## config.mk

```make
export PLATFORM = asap7
export DESIGN_NAME = pc_fetch_ctrl_flat
export DESIGN_NICKNAME = d
export VERILOG_FILES = /design/src/rtl/pc_fetch_ctrl_if.sv /design/src/rtl/pc_fetch_ctrl.sv /design/src/flat_wrapper.sv
export SDC_FILE = /design/constraint.sdc
export NUM_CORES = 1
export LEC_CHECK = 0
export ABC_AREA = 1
export BUFFER_PORTS_ARGS = -buffer_cell BUFx2_ASAP7_75t_R
export CORE_UTILIZATION = 60
export CORNER = BC
export DETAILED_ROUTE_END_ITERATION = 10
export PLACE_DENSITY = 0.84
export SETUP_SLACK_MARGIN = 50.0
export SLEW_MARGIN = 20
export SYNTH_ARGS = -nofsm -noshare
export SYNTH_HDL_FRONTEND = slang
export SYNTH_SLANG_ARGS = --single-unit
```

## constraint.sdc

```tcl
# times in ps, capacitances in fF
create_clock -name clk -period 520 [get_ports clk]
set_clock_uncertainty 5 [all_clocks]
set_input_delay 130 -clock clk [delete_from_list [all_inputs] [get_ports clk]]
set_output_delay 130 -clock clk [all_outputs]
set_load 5 [all_outputs]
```

## src/rtl/pc_fetch_ctrl_if.sv

```systemverilog
// Fetch-controller bus bundle: pipeline control inputs, the instruction-memory
// req/ack channel and the delivered-instruction outputs.
//   master : the fetch controller (drives imem_req/addr and instr_* outputs)
//   slave  : the environment (pipeline control plus instruction memory)
interface pc_fetch_ctrl_if #(
    parameter int unsigned ADDR_W = 32
);
    logic              start;
    logic              stall;
    logic              halt;
    logic              branch_taken;
    logic [15:0]       branch_offset;
    logic              jump;
    logic [ADDR_W-1:0] jump_target;
    logic              imem_req;
    logic [ADDR_W-1:0] imem_addr;
    logic              imem_ack;
    logic [31:0]       imem_rdata;
    logic              instr_valid;
    logic [31:0]       instr;
    logic [ADDR_W-1:0] instr_pc;
    logic [2:0]        state;
    logic              fault;

    modport master (
        input  start, stall, halt, branch_taken, branch_offset, jump, jump_target,
        input  imem_ack, imem_rdata,
        output imem_req, imem_addr, instr_valid, instr, instr_pc, state, fault
    );

    modport slave (
        output start, stall, halt, branch_taken, branch_offset, jump, jump_target,
        output imem_ack, imem_rdata,
        input  imem_req, imem_addr, instr_valid, instr, instr_pc, state, fault
    );
endinterface

```

## src/rtl/pc_fetch_ctrl.sv

```systemverilog
// Instruction-fetch sequencer for a 1024-word instruction window.
// Owns the PC, fetches over a req/ack handshake, delivers instr/instr_pc with a
// one-cycle instr_valid pulse, and applies stall/branch/jump/halt control.
// Ports:
//   clk    : rising-edge clock
//   reset  : asynchronous, active-high reset
//   bus_io : fetch bus (pc_fetch_ctrl_if.master): control in, imem req/ack,
//            delivered instruction, debug state and sticky fault out
module pc_fetch_ctrl #(
    parameter int unsigned       ADDR_W    = 32,
    parameter logic [ADDR_W-1:0] BASE_ADDR = 32'h940,
    parameter int unsigned       WIN_SIZE  = 1024
) (
    input  logic             clk,
    input  logic             reset,
    pc_fetch_ctrl_if.master  bus_io
);
    localparam logic [2:0] StIdle  = 3'd0;
    localparam logic [2:0] StIssue = 3'd1;
    localparam logic [2:0] StWait  = 3'd2;
    localparam logic [2:0] StHalt  = 3'd3;
    localparam logic [2:0] StFault = 3'd4;

    localparam logic [ADDR_W-1:0] LastAddr = BASE_ADDR + ADDR_W'(WIN_SIZE - 1);

    logic [2:0]        state_q, state_d;
    logic [ADDR_W-1:0] pc_q, pc_d;
    logic [31:0]       instr_q, instr_d;
    logic [ADDR_W-1:0] instr_pc_q, instr_pc_d;
    logic              instr_valid_q, instr_valid_d;
    logic              fault_q, fault_d;
    logic              pend_redir_q, pend_redir_d;
    logic [ADDR_W-1:0] pend_tgt_q, pend_tgt_d;
    logic              pend_halt_q, pend_halt_d;

    logic              redir_req;
    logic [ADDR_W-1:0] redir_tgt;
    logic              eff_redir;
    logic [ADDR_W-1:0] eff_tgt;
    logic              eff_halt;
    logic [ADDR_W-1:0] pc_inc;

    function automatic logic in_window(input logic [ADDR_W-1:0] a);
        return (a >= BASE_ADDR) && (a <= LastAddr);
    endfunction

    // Jump outranks branch; branch is relative to the last delivered instruction.
    assign redir_req = bus_io.jump | bus_io.branch_taken;
    assign redir_tgt = bus_io.jump ? bus_io.jump_target
                     : instr_pc_q + ADDR_W'(1)
                       + {{(ADDR_W-16){bus_io.branch_offset[15]}}, bus_io.branch_offset};

    // A request arriving on the ack cycle is the latest one, so it beats a pending one.
    assign eff_redir = redir_req | pend_redir_q;
    assign eff_tgt   = redir_req ? redir_tgt : pend_tgt_q;
    assign eff_halt  = bus_io.halt | pend_halt_q;
    assign pc_inc    = (pc_q == LastAddr) ? BASE_ADDR : pc_q + ADDR_W'(1);

    always_comb begin
        state_d       = state_q;
        pc_d          = pc_q;
        instr_d       = instr_q;
        instr_pc_d    = instr_pc_q;
        instr_valid_d = 1'b0;
        fault_d       = fault_q;
        pend_redir_d  = pend_redir_q;
        pend_tgt_d    = pend_tgt_q;
        pend_halt_d   = pend_halt_q;

        case (state_q)
            StIdle: begin
                if (bus_io.start) state_d = StIssue;
            end
            StIssue: begin
                if (bus_io.imem_ack) begin
                    pend_redir_d = 1'b0;
                    pend_halt_d  = 1'b0;
                    // Out-of-window targets latched mid-handshake fault here, once
                    // the outstanding request has completed.
                    if (eff_redir && !in_window(eff_tgt)) begin
                        state_d = StFault;
                        fault_d = 1'b1;
                    end else begin
                        if (eff_redir) begin
                            pc_d = eff_tgt;
                        end else begin
                            instr_d       = bus_io.imem_rdata;
                            instr_pc_d    = pc_q;
                            instr_valid_d = 1'b1;
                            pc_d          = pc_inc;
                        end
                        if (eff_halt)          state_d = StHalt;
                        else if (bus_io.stall) state_d = StWait;
                        else                   state_d = StIssue;
                    end
                end else begin
                    // Request cannot be withdrawn: remember control for the ack cycle.
                    if (redir_req) begin
                        pend_redir_d = 1'b1;
                        pend_tgt_d   = redir_tgt;
                    end
                    if (bus_io.halt) pend_halt_d = 1'b1;
                end
            end
            StWait, StHalt: begin
                if (redir_req && !in_window(redir_tgt)) begin
                    state_d = StFault;
                    fault_d = 1'b1;
                end else begin
                    if (redir_req) pc_d = redir_tgt;
                    if (state_q == StWait) begin
                        if (bus_io.halt)        state_d = StHalt;
                        else if (!bus_io.stall) state_d = StIssue;
                    end else if (bus_io.start) begin
                        state_d = StIssue;
                    end
                end
            end
            StFault: begin
                // Only reset leaves this state.
            end
            default: state_d = StIdle;
        endcase
    end

    always_ff @(posedge clk or posedge reset) begin
        if (reset) begin
            state_q       <= StIdle;
            pc_q          <= BASE_ADDR;
            instr_q       <= '0;
            instr_pc_q    <= BASE_ADDR;
            instr_valid_q <= 1'b0;
            fault_q       <= 1'b0;
            pend_redir_q  <= 1'b0;
            pend_tgt_q    <= '0;
            pend_halt_q   <= 1'b0;
        end else begin
            state_q       <= state_d;
            pc_q          <= pc_d;
            instr_q       <= instr_d;
            instr_pc_q    <= instr_pc_d;
            instr_valid_q <= instr_valid_d;
            fault_q       <= fault_d;
            pend_redir_q  <= pend_redir_d;
            pend_tgt_q    <= pend_tgt_d;
            pend_halt_q   <= pend_halt_d;
        end
    end

    assign bus_io.imem_req    = (state_q == StIssue);
    assign bus_io.imem_addr   = pc_q;
    assign bus_io.instr_valid = instr_valid_q;
    assign bus_io.instr       = instr_q;
    assign bus_io.instr_pc    = instr_pc_q;
    assign bus_io.state       = state_q;
    assign bus_io.fault       = fault_q;
endmodule

```

## src/flat_wrapper.sv

```systemverilog
// flat-port wrapper written by rule: the top's interface ports become plain ports
module pc_fetch_ctrl_flat 
#(
    parameter int unsigned       ADDR_W    = 32,
    parameter logic [ADDR_W-1:0] BASE_ADDR = 32'h940,
    parameter int unsigned       WIN_SIZE  = 1024
)
  (clk, reset, bus_io_start, bus_io_stall, bus_io_halt, bus_io_branch_taken, bus_io_branch_offset, bus_io_jump, bus_io_jump_target, bus_io_imem_ack, bus_io_imem_rdata, bus_io_imem_req, bus_io_imem_addr, bus_io_instr_valid, bus_io_instr, bus_io_instr_pc, bus_io_state, bus_io_fault);
  pc_fetch_ctrl_if #(.ADDR_W(ADDR_W)) bus_io_i ();
  input  logic clk;
  input  logic reset;
  input wire logic [$bits(bus_io_i.start)-1:0] bus_io_start;
  input wire logic [$bits(bus_io_i.stall)-1:0] bus_io_stall;
  input wire logic [$bits(bus_io_i.halt)-1:0] bus_io_halt;
  input wire logic [$bits(bus_io_i.branch_taken)-1:0] bus_io_branch_taken;
  input wire logic [$bits(bus_io_i.branch_offset)-1:0] bus_io_branch_offset;
  input wire logic [$bits(bus_io_i.jump)-1:0] bus_io_jump;
  input wire logic [$bits(bus_io_i.jump_target)-1:0] bus_io_jump_target;
  input wire logic [$bits(bus_io_i.imem_ack)-1:0] bus_io_imem_ack;
  input wire logic [$bits(bus_io_i.imem_rdata)-1:0] bus_io_imem_rdata;
  output wire logic [$bits(bus_io_i.imem_req)-1:0] bus_io_imem_req;
  output wire logic [$bits(bus_io_i.imem_addr)-1:0] bus_io_imem_addr;
  output wire logic [$bits(bus_io_i.instr_valid)-1:0] bus_io_instr_valid;
  output wire logic [$bits(bus_io_i.instr)-1:0] bus_io_instr;
  output wire logic [$bits(bus_io_i.instr_pc)-1:0] bus_io_instr_pc;
  output wire logic [$bits(bus_io_i.state)-1:0] bus_io_state;
  output wire logic [$bits(bus_io_i.fault)-1:0] bus_io_fault;
  assign bus_io_i.start = bus_io_start;
  assign bus_io_i.stall = bus_io_stall;
  assign bus_io_i.halt = bus_io_halt;
  assign bus_io_i.branch_taken = bus_io_branch_taken;
  assign bus_io_i.branch_offset = bus_io_branch_offset;
  assign bus_io_i.jump = bus_io_jump;
  assign bus_io_i.jump_target = bus_io_jump_target;
  assign bus_io_i.imem_ack = bus_io_imem_ack;
  assign bus_io_i.imem_rdata = bus_io_imem_rdata;
  assign bus_io_imem_req = bus_io_i.imem_req;
  assign bus_io_imem_addr = bus_io_i.imem_addr;
  assign bus_io_instr_valid = bus_io_i.instr_valid;
  assign bus_io_instr = bus_io_i.instr;
  assign bus_io_instr_pc = bus_io_i.instr_pc;
  assign bus_io_state = bus_io_i.state;
  assign bus_io_fault = bus_io_i.fault;
  pc_fetch_ctrl #(.ADDR_W(ADDR_W), .BASE_ADDR(BASE_ADDR), .WIN_SIZE(WIN_SIZE)) u_core (.clk(clk), .reset(reset), .bus_io(bus_io_i));
endmodule
```

==> flow_metrics.py, run 1 <==
metrics = {
    "outcome": {
        "run_status": "finished clean",
    },
    "critical_path": {
        "path_class": "input pin to flop",
        "critPathMaxFanout": 32,
        "cp_slowest_cell": "XNOR2x2",
        "cpMostUsedCell": "NOR2x1",
        "cp.required_ps": 559,
        "arrival_ps": 496,
        "path_cells": "BUFx2 -> BUFx6f -> XNOR2x2 -> INVx1 -> NOR2x1 -> NAND2x1 -> NOR2x1 -> NAND3x1 -> NAND2x1 -> XOR2x2 -> AOI21x1 -> AOI21x1 -> NOR2x1 -> OAI21x1 -> NOR2x1 -> NAND2x1 -> OAI21x1 -> NOR2x1 -> BUFx6f -> OAI21x1 -> NAND2x2",
        "critPathMaxStageDelay_ps": 30,
        "worst_setup_path_end_kind": "flop",
        "cp-start-kind": "input pin",
    },
    "sta": {
        "whs_ps": 32.3,
        "rsz0062_at_grt": "false",
        "drv_slew": 0,
        "setup_viol": 0,
        "tightestPinTransition_ps": 271,
        "period_share": 0.878,
        "relSlewSlack": 0.153,
        "max_freq_mhz": 2190,
        "hold_viol_final": 0,
        "min_period_ps": 457,
        "finalWorstSetupSlack_ps": 63.5,
        "fin_setup_tns_ps": 0,
    },
    "detailed_routing": {
        "vias": 14625,
        "routed_via_density": 7.30,
        "drt_iter0_drc": 309,
        "ant_nets": 0,
        "drc": 0,
        "drt_pre_antenna_iters": 4,
        "wl_microns": 4380,
        "wire_per_inst_microns": 2.18,
    },
    "synth": {
        "synth_area_leaders": "DFFASRHQNx1, NOR2x1, AOI21x1, AO21x1, OAI21x1",
        "async_flop_share": 1.00,
        "synth_cell_types": 41,
        "netlist_top_cells_count": "NOR2x1, INVx1, AO21x1",
        "synth_top_cell_area_share": 0.270,
        "syn_inst": 1568,
        "syn-cell-area_sq_um": 189,
        "synth_top_area_cell": "DFFASRHQNx1",
        "synth_seq_area_share": 0.270,
        "ys.warnings.count": 1,
        "avgSynthCellArea_sq_um": 0.121,
        "yosysMostFrequentCell": "NOR2x1",
        "postSynthRegisterBits": 135,
        "ys.flop_type": "DFFASRHQNx1",
    },
    "clock_network": {
        "clock_path_buffers": 2,
        "cts_max_level": 4,
        "cts_root_buf": "BUFx4",
        "cts_resized": 0,
        "cts_sinks": 135,
        "cts_made_buffers": 17,
        "clk_latency_ps": 65,
        "tritoncts": "built",
        "cts.clk_slew.worst_paths_ps": 12,
        "hold_buffers": 0,
        "postCtsSetupBuffers": 0,
    },
    "place": {
        "dp_hpwl_microns": 3470,
        "place.detailed.instances": 1972,
        "place_congestion": 0.624,
        "postPlaceCellArea_sq_um": 209,
        "port_buffers": 189,
        "pre_cts_ws_ps": 13.0,
    },
    "power": {
        "swShare": 0.501,
        "p_int_mw": 1.84,
        "p_leak_nw": 118,
        "ir_drop_v": 0.00484,
        "p_seq_frac": 0.234,
        "power_density_nw_per_um2": 17300,
        "switchingPower_mw": 1.85,
        "comb_power_share": 0.658,
        "power.total_mw": 3.70,
        "pwr-share-clk": 0.108,
    },
    "global_route": {
        "grt_pass1_wl_microns": 6830,
        "grt_overflow_total": 0,
        "grt_max_degree": 73,
        "grtUsageTotal": 0.137,
        "grt_pass1_vias": 13420,
    },
    "final_layout": {
        "diodes": 0,
        "drive_gt1_frac": 0.275,
        "area.growth.synth_to_final_pct": 13.1,
        "fin_area_sq_um": 214,
        "final_cells": 2004,
        "final_nets": 1950,
        "fin_util": 0.689,
    },
    "flow_run": {
        "drv_cap": 0,
    },
    "floorplan": {
        "rows": 65,
        "coreArea_sq_um": 311,
        "dieHeight_microns": 19.8,
        "start_util": 0.609,
        "dieWidth_microns": 19.8,
        "pin_count": 190,
        "dieArea_sq_um": 390,
    },
    "worst_hold_path": {
        "worst_hold_path_type": "flop to flop",
    },
}
==> registers in the layout (all words and copies together) (netlist names) <==
signal	count
u_core.bus_io.state	3
u_core.bus_io.instr	32
u_core.bus_io.instr_pc	32
u_core.pend_tgt_q	32
u_core.pend_redir_q	1
u_core.bus_io.imem_addr	32
u_core.pend_halt_q	1
u_core.bus_io.instr_valid	1
u_core.bus_io.fault	1
==> power by group through the flow <==
| stage | sequential [mW] | combinational, mW | clock (mW) |
|---|---|---|---|
| 3_3_place_gp | 0.866 | 2.39 | 0 |
| 2_1_floorplan | 0.819 | 2.12 | 0 |
| 5_1_grt | 0.876 | 2.52 | 0.415 |
| 4_1_cts | 0.863 | 2.42 | 0.401 |
| 6_report | 0.866 | 2.43 | 0.399 |
| 3_5_place_dp | 0.869 | 2.41 | 0 |
==> area by class of cell <==
cell class	instances	area, sq um
Clock buffer	23	4.13
Clock inverter	9	0.816
Fill cell	1678	96.7
Inverter	210	9.83
Multi-Input combinational cell	1146	122
Sequential cell	135	51.2
Tap cell	130	3.79
Tie cell	135	5.90
Timing Repair Buffer	216	16.7
==> routing by layer <==
layer | share of wire | GRT usage | vias up | wire length, microns
M1 | - | - | 5463 | -
M2 | 0.34 | 0.322 | 7913 | 1480
M3 | 0.49 | 0.279 | 1118 | 2140
M4 | 0.14 | 0.0387 | 131 | 629
M5 | 0.029 | 0.0273 | 0 | 128
M6 | 0 | 0 | 0 | 0
M7 | 0 | 0 | - | 0
==> cell families after synthesis <==
family | Yosys count | synth area share
AOI/OAI and AO/OA | 475 | 0.270
xor gates and xnor gates | 75 | 0.0646
adders and majority gates | 1 | 0.00108
buffers and inverters | 286 | 0.0870
DFF | 135 | 0.270
other | 1 | 0.000231
and+or+nand+nor | 595 | 0.307
==> critical path: cells and delay by family <==
family	cells	cell delay, ps
xor gates and xnor gates	2	58
buffers and inverters	4	80
AOI/OAI and AO/OA	5	60
and+or+nand+nor	10	149
==> cells in the final DEF, fill, tap and decap left out, types with 39 or more instances in the layout <==
master       count
XOR2x2          44
BUFx2          193
AND2x2          77
INVx1          169
NAND3x1         52
OA21x2          45
DFFASRHQNx1    135
OAI21x1        112
AO21x1         156
TIEHIx1        135
NOR2x1         247
AOI21x1        134
INVx2           39
NAND2x1        148
==> worst paths after layout <==
check	from	end	slack [ps]	depth (start not counted)
max	bus_io_branch_offset[15]	u_core.bus_io.imem_addr[1]	63	21
min	u_core.bus_io.fault	u_core.bus_io.fault	32	1
max reg2reg	u_core.bus_io.instr_pc[1]	u_core.bus_io.imem_addr[1]	91	19
min reg2reg	u_core.bus_io.fault	u_core.bus_io.fault	32	1
max in group asynchronous	reset	u_core.pend_tgt_q[19]	328	3
min in group asynchronous	reset	u_core.pend_tgt_q[23]	79	2
No activity file was read; power rests on OpenSTA's default activity.
==> inputs of run 2 (changes only) <==
Settings changed: GPL_TIMING_DRIVEN from default to 0.
==> flow_metrics.py, run 2 (same netlist as run 1, synthesis figures left out) <==
metrics = {
    "clock_network": {
        "clock_path_buffers": 2,
        "cts_sinks": 135,
        "cts.clk_slew.worst_paths_ps": 13,
        "clk_latency_ps": 64,
        "cts_root_buf": "BUFx4",
        "cts_made_buffers": 17,
        "tritoncts": "built",
        "cts_max_level": 4,
        "hold_buffers": 0,
    },
    "detailed_routing": {
        "drt_iter0_drc": 247,
        "wire_per_inst_microns": 2.21,
        "ant_nets": 0,
        "vias": 14860,
        "drc": 0,
        "drt_pre_antenna_iters": 4,
        "routed_via_density": 7.23,
        "wl_microns": 4540,
    },
    "final_layout": {
        "final_nets": 2001,
        "area.growth.synth_to_final_pct": 15.7,
        "diodes": 0,
        "drive_gt1_frac": 0.292,
        "fillers": 1712,
        "final_cell_mix": "NOR2x1, BUFx2, INVx1, AO21x1, NAND2x1",
        "final_common_cell": "NOR2x1",
        "multiInputGateArea_sq_um": 122,
        "regArea_sq_um": 51.2,
    },
    "floorplan": {
        "dieArea_sq_um": 390,
        "start_util": 0.609,
        "pin_count": 190,
        "rows": 65,
        "coreArea_sq_um": 311,
        "dieWidth_microns": 19.8,
        "dieHeight_microns": 19.8,
    },
    "power": {
        "comb_power_share": 0.664,
        "power_density_nw_per_um2": 17300,
        "switchingPower_mw": 1.87,
        "p_seq_frac": 0.221,
        "p_leak_nw": 122,
        "pwr-share-clk": 0.115,
        "p_int_mw": 1.92,
        "swShare": 0.493,
        "ir_drop_v": 0.00454,
    },
    "worst_hold_path": {
        "worst_hold_path_type": "flop to flop",
    },
    "critical_path": {
        "worstSetupStartpoint": "bus_io_branch_offset[0]",
        "cp-start-kind": "input pin",
        "critPathMaxFanout": 10,
        "rrSetupSlack_ps": 83,
        "cp.required_ps": 559,
        "worstReg2RegStart": "u_core.bus_io.instr_pc[1]",
        "cp-endpoint": "u_core.bus_io.imem_addr[6]",
        "reg2regPathDepth": 19,
        "arrival_ps": 500,
        "timing.rr.end": "u_core.bus_io.imem_addr[6]",
        "worst_setup_path_end_kind": "flop",
        "path_class": "input pin to flop",
    },
    "sta": {
        "period_share": 0.887,
        "drv_slew": 0,
        "min_period_ps": 461,
        "hold_viol_final": 0,
        "whs_ps": 32.3,
        "setup_viol": 0,
        "tightestPinTransition_ps": 121,
        "relSlewSlack": 0.621,
        "max_freq_mhz": 2170,
        "fin_setup_tns_ps": 0,
        "rsz0062_at_grt": "true",
    },
    "global_route": {
        "grtUsageTotal": 0.142,
        "grt_pass1_vias": 13456,
        "grt_pass1_wl_microns": 6970,
        "grt_max_degree": 64,
        "grt_overflow_total": 0,
    },
    "flow_run": {
        "drv_cap": 0,
    },
    "place": {
        "port_buffers": 187,
        "place_congestion": 0.624,
        "dp_hpwl_microns": 3810,
    },
    "outcome": {
        "run_status": "finished clean",
    },
}
==> run 2: layout make-up <==
| type | count | area share |
|---|---|---|
| Multi-Input combinational cell | 1146 | 0.555 |
| Sequential cell | 135 | 0.234 |
| Timing Repair Buffer | 191 | 0.0660 |
| Inverter | 210 | 0.0448 |
| Buffer | 76 | 0.0308 |
| Tie cell | 135 | 0.0270 |
| Clock buffer | 24 | 0.0220 |
| Tap cell | 130 | 0.0173 |
| Clock inverter | 8 | 0.00306 |
==> run 2: how the worst min path moves through the flow <==
stage | startpoint | end | slack (ps) | cells past startpoint
5_1_grt | u_core.bus_io.fault | u_core.bus_io.fault | 34 | 1
3_3_place_gp | u_core.bus_io.fault | u_core.bus_io.fault | 32 | 1
4_1_cts | u_core.bus_io.fault | u_core.bus_io.fault | 33 | 1
2_1_floorplan | u_core.bus_io.fault | u_core.bus_io.fault | 31 | 1
3_5_place_dp | u_core.bus_io.fault | u_core.bus_io.fault | 32 | 1
6_report | u_core.bus_io.fault | u_core.bus_io.fault | 32 | 1
==> run 2: power by group through the flow <==
stage / clock network, mW / registers, mW / logic [mW]
floorplan: 0 / 0.819 / 2.12
global placement: 0 / 0.842 / 2.47
detailed placement: 0 / 0.842 / 2.49
CTS: 0.436 / 0.834 / 2.50
global route: 0.449 / 0.846 / 2.60
finish: 0.435 / 0.837 / 2.51
==> run 2: worst max-delay path, stage by stage <==
cell	delay, ps
BUFx2	14
INVx1	8
NAND2x1	16
FAx1	30
INVx1	19
AND3x1	21
OAI21x1	12
OAI21x1	16
NAND2x1	13
NAND2x1	15
XOR2x2	27
AOI21x1	14
AND2x2	23
NAND2x1	9
NOR3x1	22
NAND2x1	17
NOR2x1	10
OAI21x1	28
BUFx6f	27
OAI21x1	12
NAND2x2	12
==> run 2: metal layers <==
metal	wire length, microns	part of all wire	vias to the layer above	global-route usage
M1	-	-	5570	-
M2	1530	0.34	8003	0.331
M3	2260	0.50	1138	0.297
M4	626	0.14	149	0.0323
M5	125	0.028	0	0.0280
M6	0	0	0	0
M7	0	0	-	0
==> run 2: timing repair <==
item / in CTS / in global routing
gates resized for setup: 0 / 3
setup buffers: 0 / 2
endpoints found under the setup margin: 0 / 28
==> run 2: metrics by stage <==
step           utilization  total power, mW  instance area (sq um)  cells  setup slack [ps]
2_1_floorplan            -             2.94                    195   1702              59.1
3_3_place_gp         0.684             3.31                    213   2019              5.57
3_5_place_dp         0.686             3.33                    213   2021              2.49
4_1_cts              0.704             3.77                    219   2053              61.9
5_1_grt              0.704             3.89                    219   2055              47.5
6_report             0.704             3.78                    219   2055              58.9
==> inputs of run 3 (changes only) <==
--- a/config.mk
+++ b/config.mk
@@ -12,5 +12,5 @@
 export DETAILED_ROUTE_END_ITERATION = 10
 export GPL_TIMING_DRIVEN = 0
-export PLACE_DENSITY = 0.84
+export PLACE_DENSITY = 0.88
 export SETUP_SLACK_MARGIN = 50.0
 export SLEW_MARGIN = 20
--- a/constraint.sdc
+++ b/constraint.sdc
@@ -4,3 +4,3 @@
 set_input_delay 130 -clock clk [delete_from_list [all_inputs] [get_ports clk]]
 set_output_delay 130 -clock clk [all_outputs]
-set_load 5 [all_outputs]
+set_load 10 [all_outputs]
==> flow_metrics.py, run 3 (same netlist as run 1, synthesis figures left out) <==
metrics = {
    "final_layout": {
        "area.growth.synth_to_final_pct": 15.5,
        "final_cells": 2058,
        "final_cell_mix": "NOR2x1, BUFx2, INVx1, AO21x1, NAND2x1",
        "fin_util": 0.703,
        "final_nets": 2004,
        "drive_gt1_frac": 0.294,
        "final_common_cell": "NOR2x1",
        "diodes": 0,
    },
    "clock_network": {
        "clock_path_buffers": 2,
        "tritoncts": "built",
        "cts_root_buf": "BUFx4",
        "cts_max_level": 4,
        "clk_latency_ps": 66,
        "cts_sinks": 135,
        "hold_buffers": 0,
        "cts_made_buffers": 17,
        "cts.clk_slew.worst_paths_ps": 14,
    },
    "power": {
        "power_density_nw_per_um2": 18300,
        "comb_power_share": 0.694,
        "p_int_mw": 1.87,
        "p_leak_nw": 122,
        "ir_drop_v": 0.00460,
        "pwr-share-clk": 0.096,
        "switchingPower_mw": 2.12,
        "p_seq_frac": 0.209,
        "swShare": 0.532,
        "power.total_mw": 3.99,
    },
    "global_route": {
        "grt_overflow_total": 0,
        "grtUsageTotal": 0.142,
        "grt_pass1_vias": 13624,
        "grt_pass1_wl_microns": 7010,
        "grt_max_degree": 62,
    },
    "critical_path": {
        "cp.required_ps": 562,
        "critPathMaxStageDelay_ps": 36,
        "cp_slowest_cell": "BUFx2",
        "worst_setup_path_end_kind": "flop",
        "critPathMaxFanout": 10,
        "path_class": "input pin to flop",
        "path_cells": "BUFx2 -> INVx1 -> NAND2x1 -> FAx1 -> INVx1 -> AND3x1 -> OAI21x1 -> OAI21x1 -> XOR2x2 -> AOI21x1 -> AOI21x1 -> INVx1 -> NOR2x1 -> NOR2x1 -> NAND2x1 -> NOR2x1 -> NAND2x1 -> OAI21x1 -> NOR2x1 -> BUFx2 -> OAI21x1 -> NAND2x2",
        "arrival_ps": 506,
        "cp-start-kind": "input pin",
    },
    "detailed_routing": {
        "wl_microns": 4570,
        "drc": 0,
        "wl_m2_microns": 1460,
        "wire_per_inst_microns": 2.22,
        "vias": 14847,
        "drt_iter0_drc": 292,
        "routed_via_density": 7.21,
        "dr_wl_m4_microns": 629,
        "ant_nets": 0,
        "routed-wl-m3_microns": 2330,
        "drt_pre_antenna_iters": 6,
    },
    "place": {
        "dp_hpwl_microns": 3800,
        "port_buffers": 187,
        "pre_cts_ws_ps": -0.639,
        "place.detailed.instances": 2021,
        "place_congestion": 0.627,
    },
    "sta": {
        "rsz0062_at_grt": "false",
        "setup_viol": 0,
        "min_period_ps": 464,
        "tightestPinTransition_ps": 102,
        "relSlewSlack": 0.682,
        "drv_slew": 0,
        "max_freq_mhz": 2150,
        "finalWorstSetupSlack_ps": 55.8,
        "hold_viol_final": 0,
        "period_share": 0.893,
        "whs_ps": 32.1,
    },
    "flow_run": {
        "drv_cap": 0,
    },
    "floorplan": {
        "rows": 65,
        "dieArea_sq_um": 390,
        "start_util": 0.609,
        "pin_count": 190,
        "coreArea_sq_um": 311,
        "dieWidth_microns": 19.8,
        "dieHeight_microns": 19.8,
    },
    "outcome": {
        "run_status": "finished clean",
    },
    "worst_hold_path": {
        "worst_hold_path_type": "flop to flop",
    },
}
[run 3: changes by cell type in the layout (fill, tap and decap cells not counted)]
| cell | change |
|---|---|
| BUFx3 | -1 |
| INVx4 | -2 |
| BUFx6f | +2 |
| BUFx8 | -2 |
| BUFx2 | +3 |
| BUFx12 | -4 |
| INVx5 | +5 |
| INVx3 | +2 |
[run 3: final timing paths]
kind | slack, ps | from | end | cells after the start
max in group asynchronous | 350 | reset | u_core.bus_io.instr_pc[6] | 3
max reg2reg | 83 | u_core.bus_io.instr_pc[1] | u_core.bus_io.imem_addr[18] | 19
max | 56 | bus_io_branch_offset[0] | u_core.bus_io.imem_addr[18] | 22
min | 32 | u_core.bus_io.fault | u_core.bus_io.fault | 1
min in group asynchronous | 66 | reset | u_core.bus_io.instr[1] | 2
min reg2reg | 32 | u_core.bus_io.fault | u_core.bus_io.fault | 1
[run 3: critical path, delay by kind of cell]
family,cells,cell delay (ps)
AOI/OAI and AO/OA,6,83
xor gates and xnor gates,1,28
adders and majority gates,1,32
buffers and inverters,5,97
and+or+nand+nor,9,126
[run 3: power by group through the flow]
stage	registers, mW	clock network [mW]	logic (mW)
2_1_floorplan	0.819	0	2.36
3_3_place_gp	0.840	0	2.70
3_5_place_dp	0.841	0	2.73
4_1_cts	0.833	0.387	2.74
5_1_grt	0.844	0.399	2.85
6_report	0.835	0.385	2.77
[run 3: final cells by class]
type | count | area [sq um]
clock inverter | 13 | 1.15
multi-input combinational | 1146 | 122
clock buffer | 19 | 3.62
inverter | 210 | 9.81
tie | 135 | 5.90
tap | 130 | 3.79
timing repair buffer | 194 | 14.8
buffer | 76 | 6.72
fill | 1606 | 92.3
sequential | 135 | 51.2
[run 3: layer usage]
layer,up-vias,global-route usage,part of all wire
M4,157,0.0353,0.14
M3,1200,0.300,0.51
M7,-,0,0
M2,7912,0.322,0.32
M1,5576,-,-
M5,2,0.0317,0.031
M6,0,0,0.00066
[run 3: stage by stage]
stage / setup TNS (ps) / instance area [sq um]
floorplan: 0 / 195
global placement: 0 / 213
detailed placement: -0.639 / 213
CTS: 0 / 218
global route: 0 / 219
finish: 0 / 219
[run 3: timing repair]
item / in CTS / in global routing
gates resized for setup: 0 / 3
endpoints found under the setup margin: 0 / 13
setup buffers: 0 / 4
